[src/rtl/ll_cred_pkg.sv]
// ll_cred_pkg: widths and helpers shared by the logic-link credit blocks.
//   LL_CRED_RET_W - width of the per-cycle credit-return vector
//   LL_CRED_CNT_W - width of credit counters
//   cred_therm()  - count (0..4) -> thermometer code, one set bit per credit
package ll_cred_pkg;

  localparam int LL_CRED_RET_W = 4;
  localparam int LL_CRED_CNT_W = 8;

  typedef logic [LL_CRED_CNT_W-1:0] cred_cnt_t;
  typedef logic [LL_CRED_RET_W-1:0] cred_ret_t;

  function automatic cred_ret_t cred_therm(input logic [2:0] n);
    cred_ret_t t;
    t = '0;
    for (int k = 0; k < LL_CRED_RET_W; k++) t[k] = (int'(n) > k);
    return t;
  endfunction

endpackage

[src/rtl/ll_rx_cred.sv]
// ll_rx_cred: receive-side credit block of the logic link.
// Turns received push-bit words into RX FIFO pushes, counts RX FIFO pops and
// hands them back to the far-end transmitter as credits, and advertises the
// initial credit (FIFO_DEPTH) each time the link comes online.
//
// Ports
//   clk_wr, rst_wr_n    clock, asynchronous active-low reset
//   rx_online           link online; low clears all state except dbg_cred_err
//   rx_i_pushbit        received word valid
//   rxfifo_i_push       RX FIFO write strobe (combinational)
//   rxfifo_i_full       RX FIFO full
//   rxfifo_i_pop        RX FIFO read strobe
//   init_i_credit[7:0]  initial credit advertised to the far end
//   tx_i_credit[3:0]    credit-return vector, each set bit = one credit
//   dbg_pending_credit  credits popped but not yet returned
//   dbg_cred_err        sticky credit violation
//
// Parameters
//   ASYMMETRIC_CREDIT   1: return up to 4 credits/cycle; 0: 1 credit/cycle on bit 0
//   FIFO_DEPTH          RX FIFO depth, advertised as the initial credit
//
// Build option
//   LL_RX_CRED_CHECK_EN  adds the outstanding-credit checker; blocks pushes while
//                        full and drives dbg_cred_err. Without it dbg_cred_err = 0.
module ll_rx_cred
  import ll_cred_pkg::*;
#(
  parameter logic       ASYMMETRIC_CREDIT = 1'b1,
  parameter logic [7:0] FIFO_DEPTH        = 8'd16
) (
  input  logic       clk_wr,
  input  logic       rst_wr_n,
  input  logic       rx_online,
  input  logic       rx_i_pushbit,
  output logic       rxfifo_i_push,
  input  logic       rxfifo_i_full,
  input  logic       rxfifo_i_pop,
  output logic [7:0] init_i_credit,
  output logic [3:0] tx_i_credit,
  output logic [7:0] dbg_pending_credit,
  output logic       dbg_cred_err
);

  logic       rx_online_dly;
  logic       online_rise;
  logic       pop_q;
  cred_cnt_t  pend;
  logic [2:0] ret_n;

  assign online_rise = rx_online & ~rx_online_dly;
  assign pop_q       = rxfifo_i_pop & rx_online;

  // Return amount comes from the pending count before this cycle's pop, so a
  // pop is never returned in the cycle it arrives.
  always_comb begin
    ret_n = '0;
    if (ASYMMETRIC_CREDIT) ret_n = (pend > 8'd4) ? 3'd4 : pend[2:0];
    else                   ret_n = {2'b00, pend != '0};
  end

  // Going offline discards pending credits outright; the next online edge
  // re-advertises the full depth, so nothing partial may leak out.
  always_ff @(posedge clk_wr or negedge rst_wr_n) begin
    if (!rst_wr_n) begin
      rx_online_dly <= 1'b0;
      pend          <= '0;
      init_i_credit <= '0;
      tx_i_credit   <= '0;
    end else if (!rx_online) begin
      rx_online_dly <= 1'b0;
      pend          <= '0;
      init_i_credit <= '0;
      tx_i_credit   <= '0;
    end else begin
      rx_online_dly <= 1'b1;
      pend          <= pend + {7'd0, pop_q} - {5'd0, ret_n};
      tx_i_credit   <= cred_therm(ret_n);
      if (online_rise) init_i_credit <= FIFO_DEPTH;
    end
  end

  assign dbg_pending_credit = pend;

`ifdef LL_RX_CRED_CHECK_EN
  // Outstanding = credits the far end holds. A received word spends one
  // whether or not the FIFO accepts it, so the word itself (not the gated
  // push) is what decrements it; the decrement saturates so one violation
  // does not wrap the count.
  cred_cnt_t outst;
  logic      word_seen;
  logic      cred_err;

  assign word_seen     = rx_i_pushbit & rx_online;
  assign rxfifo_i_push = word_seen & ~rxfifo_i_full;

  always_ff @(posedge clk_wr or negedge rst_wr_n) begin
    if (!rst_wr_n) begin
      outst    <= '0;
      cred_err <= 1'b0;
    end else begin
      // Sticky across rx_online; only reset clears it.
      if (word_seen && ((outst == '0) || rxfifo_i_full)) cred_err <= 1'b1;
      if (!rx_online)       outst <= '0;
      else if (online_rise) outst <= FIFO_DEPTH;
      else                  outst <= outst - {7'd0, (word_seen && (outst != '0))}
                                           + {5'd0, ret_n};
    end
  end

  assign dbg_cred_err = cred_err;
`else
  logic unused_full;

  assign unused_full   = rxfifo_i_full;
  assign rxfifo_i_push = rx_i_pushbit & rx_online;
  assign dbg_cred_err  = 1'b0;
`endif

endmodule

[config.mk]
export PLATFORM = ihp-sg13g2
export DESIGN_NAME = ll_rx_cred
export DESIGN_NICKNAME = d
export VERILOG_FILES = /design/src/rtl/ll_cred_pkg.sv /design/src/rtl/ll_rx_cred.sv
export SDC_FILE = /design/constraint.sdc
export NUM_CORES = 1
export LEC_CHECK = 0
export BUFFER_PORTS_ARGS = -buffer_cell sg13g2_buf_2
export CAP_MARGIN = 15
export CORE_AREA = 20 20 83 86
export CTS_CLUSTER_DIAMETER = 30
export CTS_CLUSTER_SIZE = 8
export DETAILED_ROUTE_END_ITERATION = 12
export DIE_AREA = 0 0 103 106
export HOLD_SLACK_MARGIN = 0.12
export PLACE_DENSITY = 0.63
export SLEW_MARGIN = 20
export SYNTH_ARGS = -nofsm -noshare
export SYNTH_HDL_FRONTEND = slang
export SYNTH_SLANG_ARGS = --single-unit
export TNS_END_PERCENT = 100
[constraint.sdc]
create_clock -name clk_wr -period 1.1 [get_ports clk_wr]
set_input_delay 0.22 -clock clk_wr [delete_from_list [all_inputs] [get_ports clk_wr]]
set_output_delay 0.22 -clock clk_wr [all_outputs]
set_load 0.01 [all_outputs]
# Yosys cells after proc, flatten, opt, wreduce, memory -nomap -nowiden
# Cells that the tools add are included.
totals:
  regBits: 21
  inputBits: 6
  output_inout_bits: 22
  wordCells: 22
op_classes:
  add_sub_neg: 2
  n_lt_le_gt_ge: 5
  eq_ne: 1
  mux: 6
  bitwise: 4
ops:
  columns: ["op", "count"]
  rows:
  - ["two-way mux 8 bit", 3]
  - ["adder 8 x 1 -> 8 bit", 1]
  - ["> comparator 8 x 3 -> 1 bit (second input constant)", 1]
  - ["subtractor 8 x 3 -> 8 bit", 1]
  - ["> comparator 3 x 1 -> 1 bit (second input constant)", 2]
  - ["> comparator 3 x 2 -> 1 bit (second input constant)", 2]
  - ["two-way mux 4 bit", 1]
  - ["AND 1 bit", 3]
  - ["two-way mux 3 bit", 1]
  - ["inequality test 2 x 1 -> 1 bit (second input constant)", 1]
  - ["two-way mux 1 bit", 1]
  - ["inverter 1 bit", 1]

# Longest topological paths before layout
# Gate-level depths: netlist of run 1.
logic_depth:
  word_depth: 4
  depth_mapped: 4
  ltp_nobuf: 3

# Least setup slack after synthesis of run 1
# No wires, ideal clock.
synth_path:
  path_type: "input-to-reg"
  start: "in rx_online"
  end: "reg pend[6], in the netlist dbg_pending_credit[6]"
  setup_ns: 0.122
  t_arrival_ns: 0.710
  t_required_ns: 0.978
  path_slack_ns: 0.268
  path_stages: 4
  path_buffers: 1
  path_cell_list: "buf_16 > and4_2 > nor4_2 > mux2_1"
synth_via:
  elab_chain_cells: 4
synth_rtl:
  columns: ["element", "line_no", "text"]
  rows:
  - ["from (decl)", "ll_rx_cred.sv:33", "input logic rx_online,"]
  - ["AND 1 bit", "ll_rx_cred.sv:51", "assign pop_q = rxfifo_i_pop & rx_online;"]
  - ["adder 8 x 1 -> 8 bit", "ll_rx_cred.sv:76", "pend <= pend + {7'd0, pop_q} - {5'd0, ret_n};"]
  - ["subtractor 8 x 3 -> 8 bit", "ll_rx_cred.sv:76", null]
  - ["two-way mux 8 bit *", "ll_rx_cred.sv:69", "end else if (!rx_online) begin"]
  - ["to (signal assigned)", "ll_rx_cred.sv:76", null]
  - ["to (decl)", "ll_rx_cred.sv:47", "cred_cnt_t pend;"]
# Every way passes the cells marked *; elsewhere a longest branch is shown, timed or not.
# A chain may end at the register's enable or synchronous reset.

# Worst setup path after layout of run 1
layout_path:
  start: "reg pend[2], in the netlist dbg_pending_credit[2]"
  end: "reg pend[6], in the netlist dbg_pending_credit[6]"
layout_via:
  elab_chain_cells: 4
  word_cells_on_any_way: 5
  cone_classes: "2 x add/sub; 1 x order compare; 2 x mux"
layout_rtl:
  columns: ["element", "line_no", "text"]
  rows:
  - ["> comparator 8 x 3 -> 1 bit", "ll_rx_cred.sv:57", "if (ASYMMETRIC_CREDIT) ret_n = (pend > 8'd4) ? 3'd4 : pend[2:0];"]
  - ["two-way mux 3 bit", "ll_rx_cred.sv:57", null]
  - ["subtractor 8 x 3 -> 8 bit *", "ll_rx_cred.sv:76", null]
  - ["two-way mux 8 bit *", "ll_rx_cred.sv:69", null]
# Marks and branches as above.

==> results.md, run 1 <==
| Group | Quantity | Reported |
| --- | --- | --- |
| power and ir drop | Switching Fraction | 14.70% |
| synth | Number of library cell types mapped by synthesis | 24 |
| worst setup path | Worst r2r path cells | 3 |
| synth | Share of the yosys chip area belonging to registers | 53.02% |
| power and ir drop | Leakage power | 148.2 nW |
| timing | Transition time at the pin with the least slew margin | 0.2750 ns |
| finish | Total of fill cells in the finished design | 252 |
| floorplanning | Die extent in y | 106 um |
| timing | Fin crit period | 0.8902 ns |
| placed design | IO buf count | 18 |
| synth | Post-synthesis simple-gate area fraction | 26.09% |
| floorplanning | Area of the core | 0.003774 sq mm |
| floorplanning | Number of ports placed on the die boundary | 28 |
| worst setup path | Slowest library cell on the worst path | sg13g2_dfrbpq_1 |
| finish | Net count of the finished layout | 106 |
| grt | Pin count of the biggest net entering global routing | 9 |
| floorplanning | Starting density of the core | 34.28% |
| timing | Max-fanout violation count | 0 |
| worst setup path | Data required, critical path | 1.16 ns |
| routing | Post-DRT Antenna Nets | 0 |
| timing | Number of hold violations in the final report | 0 |
| worst setup path | Max incr delay on CP | 0.25 ns |
| synth | Post-synthesis average cell area | 17.25 sq um |
| timing | Maximum frequency from static timing analysis | 1123 MHz |
| run status | Outcome | finished clean |
| worst setup path | Max FO, Critical Path | 8 |
| synth | Register bit total from synthesis | 14 |
| synth | Share of the synthesized area in the top cell type | 53.02% |
| timing | RSZ-0062 raised after global routing | no |
| power and ir drop | Maximum VDD drop | 5.341 mV |
| finish | Final non-filler cell total | 98 |
| synth | Most numerous cell in the Yosys netlist | sg13g2_dfrbpq_1 |
| run | Max capacitance violation total | 0 |
| synth | Leading area contributor after synthesis | sg13g2_dfrbpq_1 |
| routing | WL final | 2.285 mm |
| routing | Number of iterations in the first detailed-routing pass | 3 |
| timing | Count of final max-slew check failures | 0 |
| synth | Biggest area contributors in the synthesized netlist | sg13g2_dfrbpq_1 (53%), sg13g2_a21oi_1 (4.9%), sg13g2_buf_1 (4.5%) |
| finish | Total area of multi-input combinational cells | 469.9 sq um |
| timing | Maximum clock skew at final layout | 0.006021 ns |
| finish | Signed area change from the synthesized netlist to the final layout | 13.04% |
| timing | Final critical-path share of the clock period | 80.93% |
| synth | Fraction of synthesized area in multiplexers | 1.403% |
| synth | Parity-gate share of the synthesized area counting xor and xnor cells | 1.122% |
| clock tree | Worst skew pair latency | 0.17 ns |
| floorplanning | Tap cell count | 0 |
| grt | GRT Residual Overflow | 0 |
| floorplanning | Number of rows in the core area | 16 |
| routing | Drt drc | 0 |
| worst setup path | Type of destination of the critical path | flop |
| routing | DR vias | 575 |
| timing | Headroom to the max-slew limit | 89.03% |
| worst setup path | CP Launch Type | flop |
| placed design | Detailed Place HPWL | 1.847 mm |
| clock tree | Largest buffer count on any clock path | 2 |
| synth | Number of instances in the synthesized netlist | 75 |
| clock tree | Cts bufs inserted | 3 |
| clock tree | H-tree levels | 1 |
| grt | Antenna violations before repair | 0 |
| timing | Total Neg Setup Slack | 0 ns |
| clock tree | Post CTS Setup Buffer Count | 0 |
| power and ir drop | Cell Int Power | 0.0007590 W |
| clock tree | Clock tree from TritonCTS | done |
| power and ir drop | Net switching power | 0.0001308 W |
| power and ir drop | Combinational share of power | 5.5% |
| clock tree | Root buffer cell | sg13g2_buf_2 |
| synth | Largest family of logic cells by synthesized area | simple AND/OR/NAND/NOR gates |
| clock tree | Hold bufs inserted after CTS | 0 |
| synth | Synth warn | 1 |
| clock tree | CTS sink cnt | 14 |
| power and ir drop | Pwr dens | 608.5 mW/mm^2 |
| routing | Average wire per cell in the routed design | 23.32 um |
| hold path | Worst Hold Class | in -> reg |
| finish | Flip-flop and latch area | 685.8 sq um |
| synth | Compound-cell area share of the yosys netlist | 7.714% |
| clock tree | Number of instances resized during post-cts repair | 0 |
| worst setup path | Data arrival time of the critical path | 0.95 ns |
| floorplanning | Total die area | 0.01092 sq mm |
| placed design | Routability congestion estimate | 0.4991 |
| synth | Cell area after synthesis | 0.001294 sq mm |
| hold path | Min-Delay Startpoint | rx_online |
| routing | Via density per instance | 5.867 |
| floorplanning | Die Span X | 103 um |
| clock tree | Clock transition time at the flip-flop clock pins of the worst setup and hold paths | 0.08 ns |
| grt | Total global routing track utilization | 3.217% |
| timing | Final number of setup-violating endpoints | 0 |
| placed design | Number of placed instances with taps included | 95 |
| synth | Most frequent cells after synthesis | sg13g2_dfrbpq_1 (14), sg13g2_buf_1 (8), sg13g2_nor2_1 (8) |
| hold path | Cells on Worst Hold Path | 1 |
| worst setup path | Launching point of the worst reg2reg path | dbg_pending_credit[2]$_DFF_PN0_ |
| routing | Number of violations reported at the end of detailed-routing iteration 0 | 46 |
| finish | Antenna diode count | 0 |
| power and ir drop | Sequential share of power | 77.5% |
| synth | Most used flip-flop cell after synthesis | sg13g2_dfrbpq_1 |
| grt | First-pass GRT wire length | 3.765 mm |
| power and ir drop | Portion of total power attributed to the clock network | 16.9% |
| worst setup path | Ordered list of cells on the worst path | or2_2 -> nor4_2 -> mux2_1 |
| worst setup path | Worst setup path start | dbg_pending_credit[2]$_DFF_PN0_ |
| worst setup path | Kind of critical path | reg -> reg |
| grt | Via count of the first global-routing pass | 558 |
| finish | Share of post-route cells with drive strength above 1 | 25.51% |
## logic make-up (layout without fill, tap and decap cells)
| logic type | after synthesis | after routing |
|---|---|---|
| and+or+nand+nor | 33 | 33 |
| muxes | 1 | 1 |
| other | 1 | 8 |
| AOI/OAI and AO/OA | 11 | 11 |
| xor gates and xnor gates | 1 | 1 |
| buffers and inverters | 14 | 30 |
| DFF | 14 | 14 |
## cell type report
class                      instances  share of cell area [%]
sequential                        14                   46.90
clock buffer                       3                   1.861
inverter                           5                   1.861
tie                                8                   3.970
timing repair buffer              22                   13.28
multi-input combinational         46                   32.13
## critical path: cells and delay by family, from the launching register on
| kind | cells | cell delay [ns] |
|---|---|---|
| flops | 1 | 0.25 |
| mux | 1 | 0.19 |
| simple gates | 2 | 0.34 |
## cells in the final DEF (no fill, tap or decap), drive strengths merged
cell type  count
a21oi          7
and2           1
and3           1
and4           1
buf           25
dfrbpq        14
inv            5
mux2           1
nand2          3
nand3          3
nand3b         1
nand4          5
nor2           8
nor3           2
nor4           2
o21ai          4
or2            2
or3            2
or4            2
tielo          8
xor2           1
## flip-flops by register name, summed over array words and instances (netlist names)
register	cells
init_i_credit	1
tx_i_credit	4
dbg_pending_credit	8
rx_online_dly	1
## power by group through the flow
stage / sequential, W / clock (W) / combinational (W)
floorplan: 0.000709 / 0 / 0.0000295
global placement: 0.000705 / 0 / 0.0000483
detailed placement: 0.000705 / 0 / 0.0000493
CTS: 0.000689 / 0.000156 / 0.0000494
global route: 0.000687 / 0.000177 / 0.0000571
finish: 0.000690 / 0.000151 / 0.0000493
## final timing paths
check,end,slack [ns]
setup / recovery,dbg_pending_credit[6]$_DFF_PN0_,0.21
hold / removal,rx_online_dly$_DFF_PN0_,0.16
setup reg to reg,dbg_pending_credit[6]$_DFF_PN0_,0.21
hold reg to reg,init_i_credit[4]$_DFFE_PN0P_,0.27
max in group asynchronous,dbg_pending_credit[2]$_DFF_PN0_,0.62
min in group asynchronous,rx_online_dly$_DFF_PN0_,0.29
## stage by stage
step                setup WS, ns  util [%]   power, W  hold slack [ns]  area (sq um)
floorplan                 0.2678         -  0.0007387           0.2386          1344
global placement          0.1846     38.03  0.0007529           0.2476          1435
detailed placement        0.1589     38.03  0.0007539           0.2496          1435
CTS                       0.2005     38.75  0.0008950           0.1561          1462
global route             0.08277     38.75  0.0009212           0.1413          1462
finish                    0.2098     38.75  0.0008899           0.1570          1462
## routing by layer
| metal | vias to the layer above | wire length, um | share of wire (%) | GRT usage (%) |
|---|---|---|---|---|
| Metal5 | - | 0 | 0 | 0 |
| Metal4 | 0 | 15 | 0.66 | 0 |
| Metal3 | 4 | 1086 | 48 | 5.365 |
| Metal2 | 267 | 1183 | 52 | 7.862 |
| Metal1 | 304 | - | - | - |
Note: power is estimated with default switching activity, not from simulation.
==> inputs of run 2 (changes only) <==
Clock period 1.1 ns to 0.9 ns, I/O delays scaled along.
==> results.md, run 2 (same netlist as run 1, synthesis figures left out) <==
| Group | Quantity | Reported |
| --- | --- | --- |
| floorplanning | Number of ports placed on the die boundary | 28 |
| clock tree | Clock transition time at the flip-flop clock pins of the worst setup and hold paths | 0.07 ns |
| grt | GRT Residual Overflow | 0 |
| clock tree | Root buffer cell | sg13g2_buf_2 |
| routing | Number of iterations in the first detailed-routing pass | 4 |
| placed design | Detailed Place HPWL | 1.981 mm |
| routing | Top metal layer carrying routed signals | Metal4 |
| worst setup path | Worst path buffer plus inverter count | 0 |
| worst setup path | Kind of cell adding the most delay to the critical path | simple AND/OR/NAND/NOR gates |
| placed design | Routability congestion estimate | 0.5029 |
| routing | Drt drc | 0 |
| worst setup path | Launching point of the worst reg2reg path | dbg_pending_credit[7]$_DFF_PN0_ |
| clock tree | Clock tree from TritonCTS | done |
| power and ir drop | Pwr dens | 705.7 mW/mm^2 |
| grt | Via count of the first global-routing pass | 589 |
| timing | Max-fanout violation count | 0 |
| power and ir drop | Maximum VDD drop | 4.051 mV |
| clock tree | Worst skew pair latency | 0.17 ns |
| worst setup path | Kind of critical path | reg -> reg |
| floorplanning | Area of the core | 0.003774 sq mm |
| timing | Maximum frequency from static timing analysis | 1174 MHz |
| clock tree | Post CTS Setup Buffer Count | 0 |
| run | Max capacitance violation total | 0 |
| timing | Final number of setup-violating endpoints | 0 |
| routing | WL final | 2.395 mm |
| clock tree | Hold bufs inserted after CTS | 0 |
| worst setup path | Data required, critical path | 0.95 ns |
| routing | Post-DRT Antenna Nets | 0 |
| worst setup path | CP Launch Type | flop |
| run status | Outcome | finished clean |
| routing | Average wire per cell in the routed design | 22.81 um |
| worst setup path | Slowest library cell on the worst path | sg13g2_or4_1 |
| finish | Number of flip-flops under the largest register name | 8 |
| clock tree | Cts bufs inserted | 3 |
| worst setup path | Data arrival time of the critical path | 0.90 ns |
| routing | Via density per instance | 5.571 |
| floorplanning | Die extent in y | 106 um |
| finish | Antenna diode count | 0 |
| floorplanning | Starting density of the core | 34.28% |
| timing | RSZ-0062 raised after global routing | no |
| grt | Antenna violations before repair | 0 |
| hold path | Min-Delay Startpoint | rx_online |
| routing | Metal3 routed WL | 1.088 mm |
| routing | DR WL Metal4 | 14 um |
| timing | Final critical-path share of the clock period | 94.64% |
| timing | Total Neg Setup Slack | 0 ns |
| finish | Total of fill cells in the finished design | 247 |
| finish | Net count of the finished layout | 113 |
| grt | Total global routing track utilization | 3.275% |
| clock tree | H-tree levels | 1 |
| clock tree | CTS sink cnt | 14 |
| timing | Count of final max-slew check failures | 0 |
| finish | Final non-filler cell total | 105 |
| grt | Pin count of the biggest net entering global routing | 9 |
| grt | First-pass GRT wire length | 3.844 mm |
| clock tree | Largest buffer count on any clock path | 2 |
| placed design | IO buf count | 18 |
| power and ir drop | Leakage power | 144.1 nW |
| placed design | Number of placed instances with taps included | 102 |
| placed design | Placed cell areas | 0.001495 sq mm |
| finish | Commonest non-fill, non-tap cell in the layout | sg13g2_buf_2 |
| timing | Fin crit period | 0.8517 ns |
| worst setup path | Max incr delay on CP | 0.28 ns |
| hold path | Worst Hold Class | in -> reg |
| worst setup path | Type of destination of the critical path | flop |
| timing | Transition time at the pin with the least slew margin | 0.1694 ns |
| worst setup path | Max FO, Critical Path | 5 |
| routing | Metal2 routed wirelength after detailed routing | 1.293 mm |
| timing | Headroom to the max-slew limit | 93.24% |
| floorplanning | Total die area | 0.01092 sq mm |
| finish | Commonest cells after routing, fill and taps aside | sg13g2_buf_2 (23), sg13g2_dfrbpq_1 (14), sg13g2_nor2_1 (8), sg13g2_tielo (8), sg13g2_buf_1 (8) |
| worst setup path | Ordered list of cells on the worst path | or4_1 -> nor2_1 -> a21oi_1 |
| finish | Finished layout cell area | 0.001540 sq mm |
| floorplanning | Number of rows in the core area | 16 |
| finish | Share of post-route cells with drive strength above 1 | 27.62% |
| routing | Number of violations reported at the end of detailed-routing iteration 0 | 21 |
| timing | Number of hold violations in the final report | 0 |
| floorplanning | Tap cell count | 0 |
| finish | Signed area change from the synthesized netlist to the final layout | 19.07% |
| worst setup path | Worst setup path start | dbg_pending_credit[7]$_DFF_PN0_ |
| routing | DR vias | 585 |
| power and ir drop | Total power after layout | 0.001087 W |
| timing | Maximum clock skew at final layout | 0.005981 ns |
| floorplanning | Die Span X | 103 um |
## run 2: cell types whose count changed in the layout (fill, tap and decap cells not counted)
| cell | change |
|---|---|
| sg13g2_nor3_2 | +1 |
| sg13g2_buf_2 | +1 |
| sg13g2_buf_4 | +1 |
| sg13g2_nor3_1 | -1 |
| sg13g2_buf_1 | +5 |
| sg13g2_nor4_1 | -1 |
| sg13g2_nor4_2 | +1 |
## run 2: per-layer routing
layer | global-route usage [%] | vias up
Metal1 | - | 319
Metal2 | 8.046 | 262
Metal3 | 5.431 | 4
Metal4 | 0 | 0
Metal5 | 0 | -
## run 2: where the power goes
part           switching, W  internal [W]
registers        0.00000270      0.000843
clock network      0.000109     0.0000669
logic             0.0000422     0.0000233
## run 2: layout make-up
cell class                 instances  area, sq um  share of cell area [%]
clock buffer                       3        27.22                   1.767
multi-input combinational         46        488.1                   31.68
tie                                8        58.06                   3.769
sequential                        14        685.8                   44.52
timing repair buffer              29        254.0                   16.49
inverter                           5        27.22                   1.767
## run 2: path summary, 6_finish.rpt
| path | endpoint | slack (ns) | cells after the start |
|---|---|---|---|
| max in group asynchronous | dbg_pending_credit[3]$_DFF_PN0_ | 0.49 | 2 |
| setup reg to reg | tx_i_credit[2]$_DFF_PN0_ | 0.05 | 3 |
| hold / removal | rx_online_dly$_DFF_PN0_ | 0.20 | 2 |
| hold reg to reg | init_i_credit[4]$_DFFE_PN0P_ | 0.26 | 1 |
| min in group asynchronous | init_i_credit[4]$_DFFE_PN0P_ | 0.24 | 1 |
| setup / recovery | tx_i_credit[2]$_DFF_PN0_ | 0.05 | 3 |
## run 2: repair_timing
action                                  4_1_cts  5_1_grt
endpoints found under the setup margin        0        2
endpoints found under the hold margin         0        0
gates resized for setup                       0        2
## run 2: metrics by stage
step	hold slack [ns]	worst slack, ns	util [%]
after floorplan	0.2122	0.08594	-
after global placement	0.2490	0.05996	39.62
after detailed placement	0.2479	0.04236	39.62
after CTS	0.2089	0.03735	40.34
after global routing	0.1971	0.001869	40.82
final	0.2046	0.04826	40.82
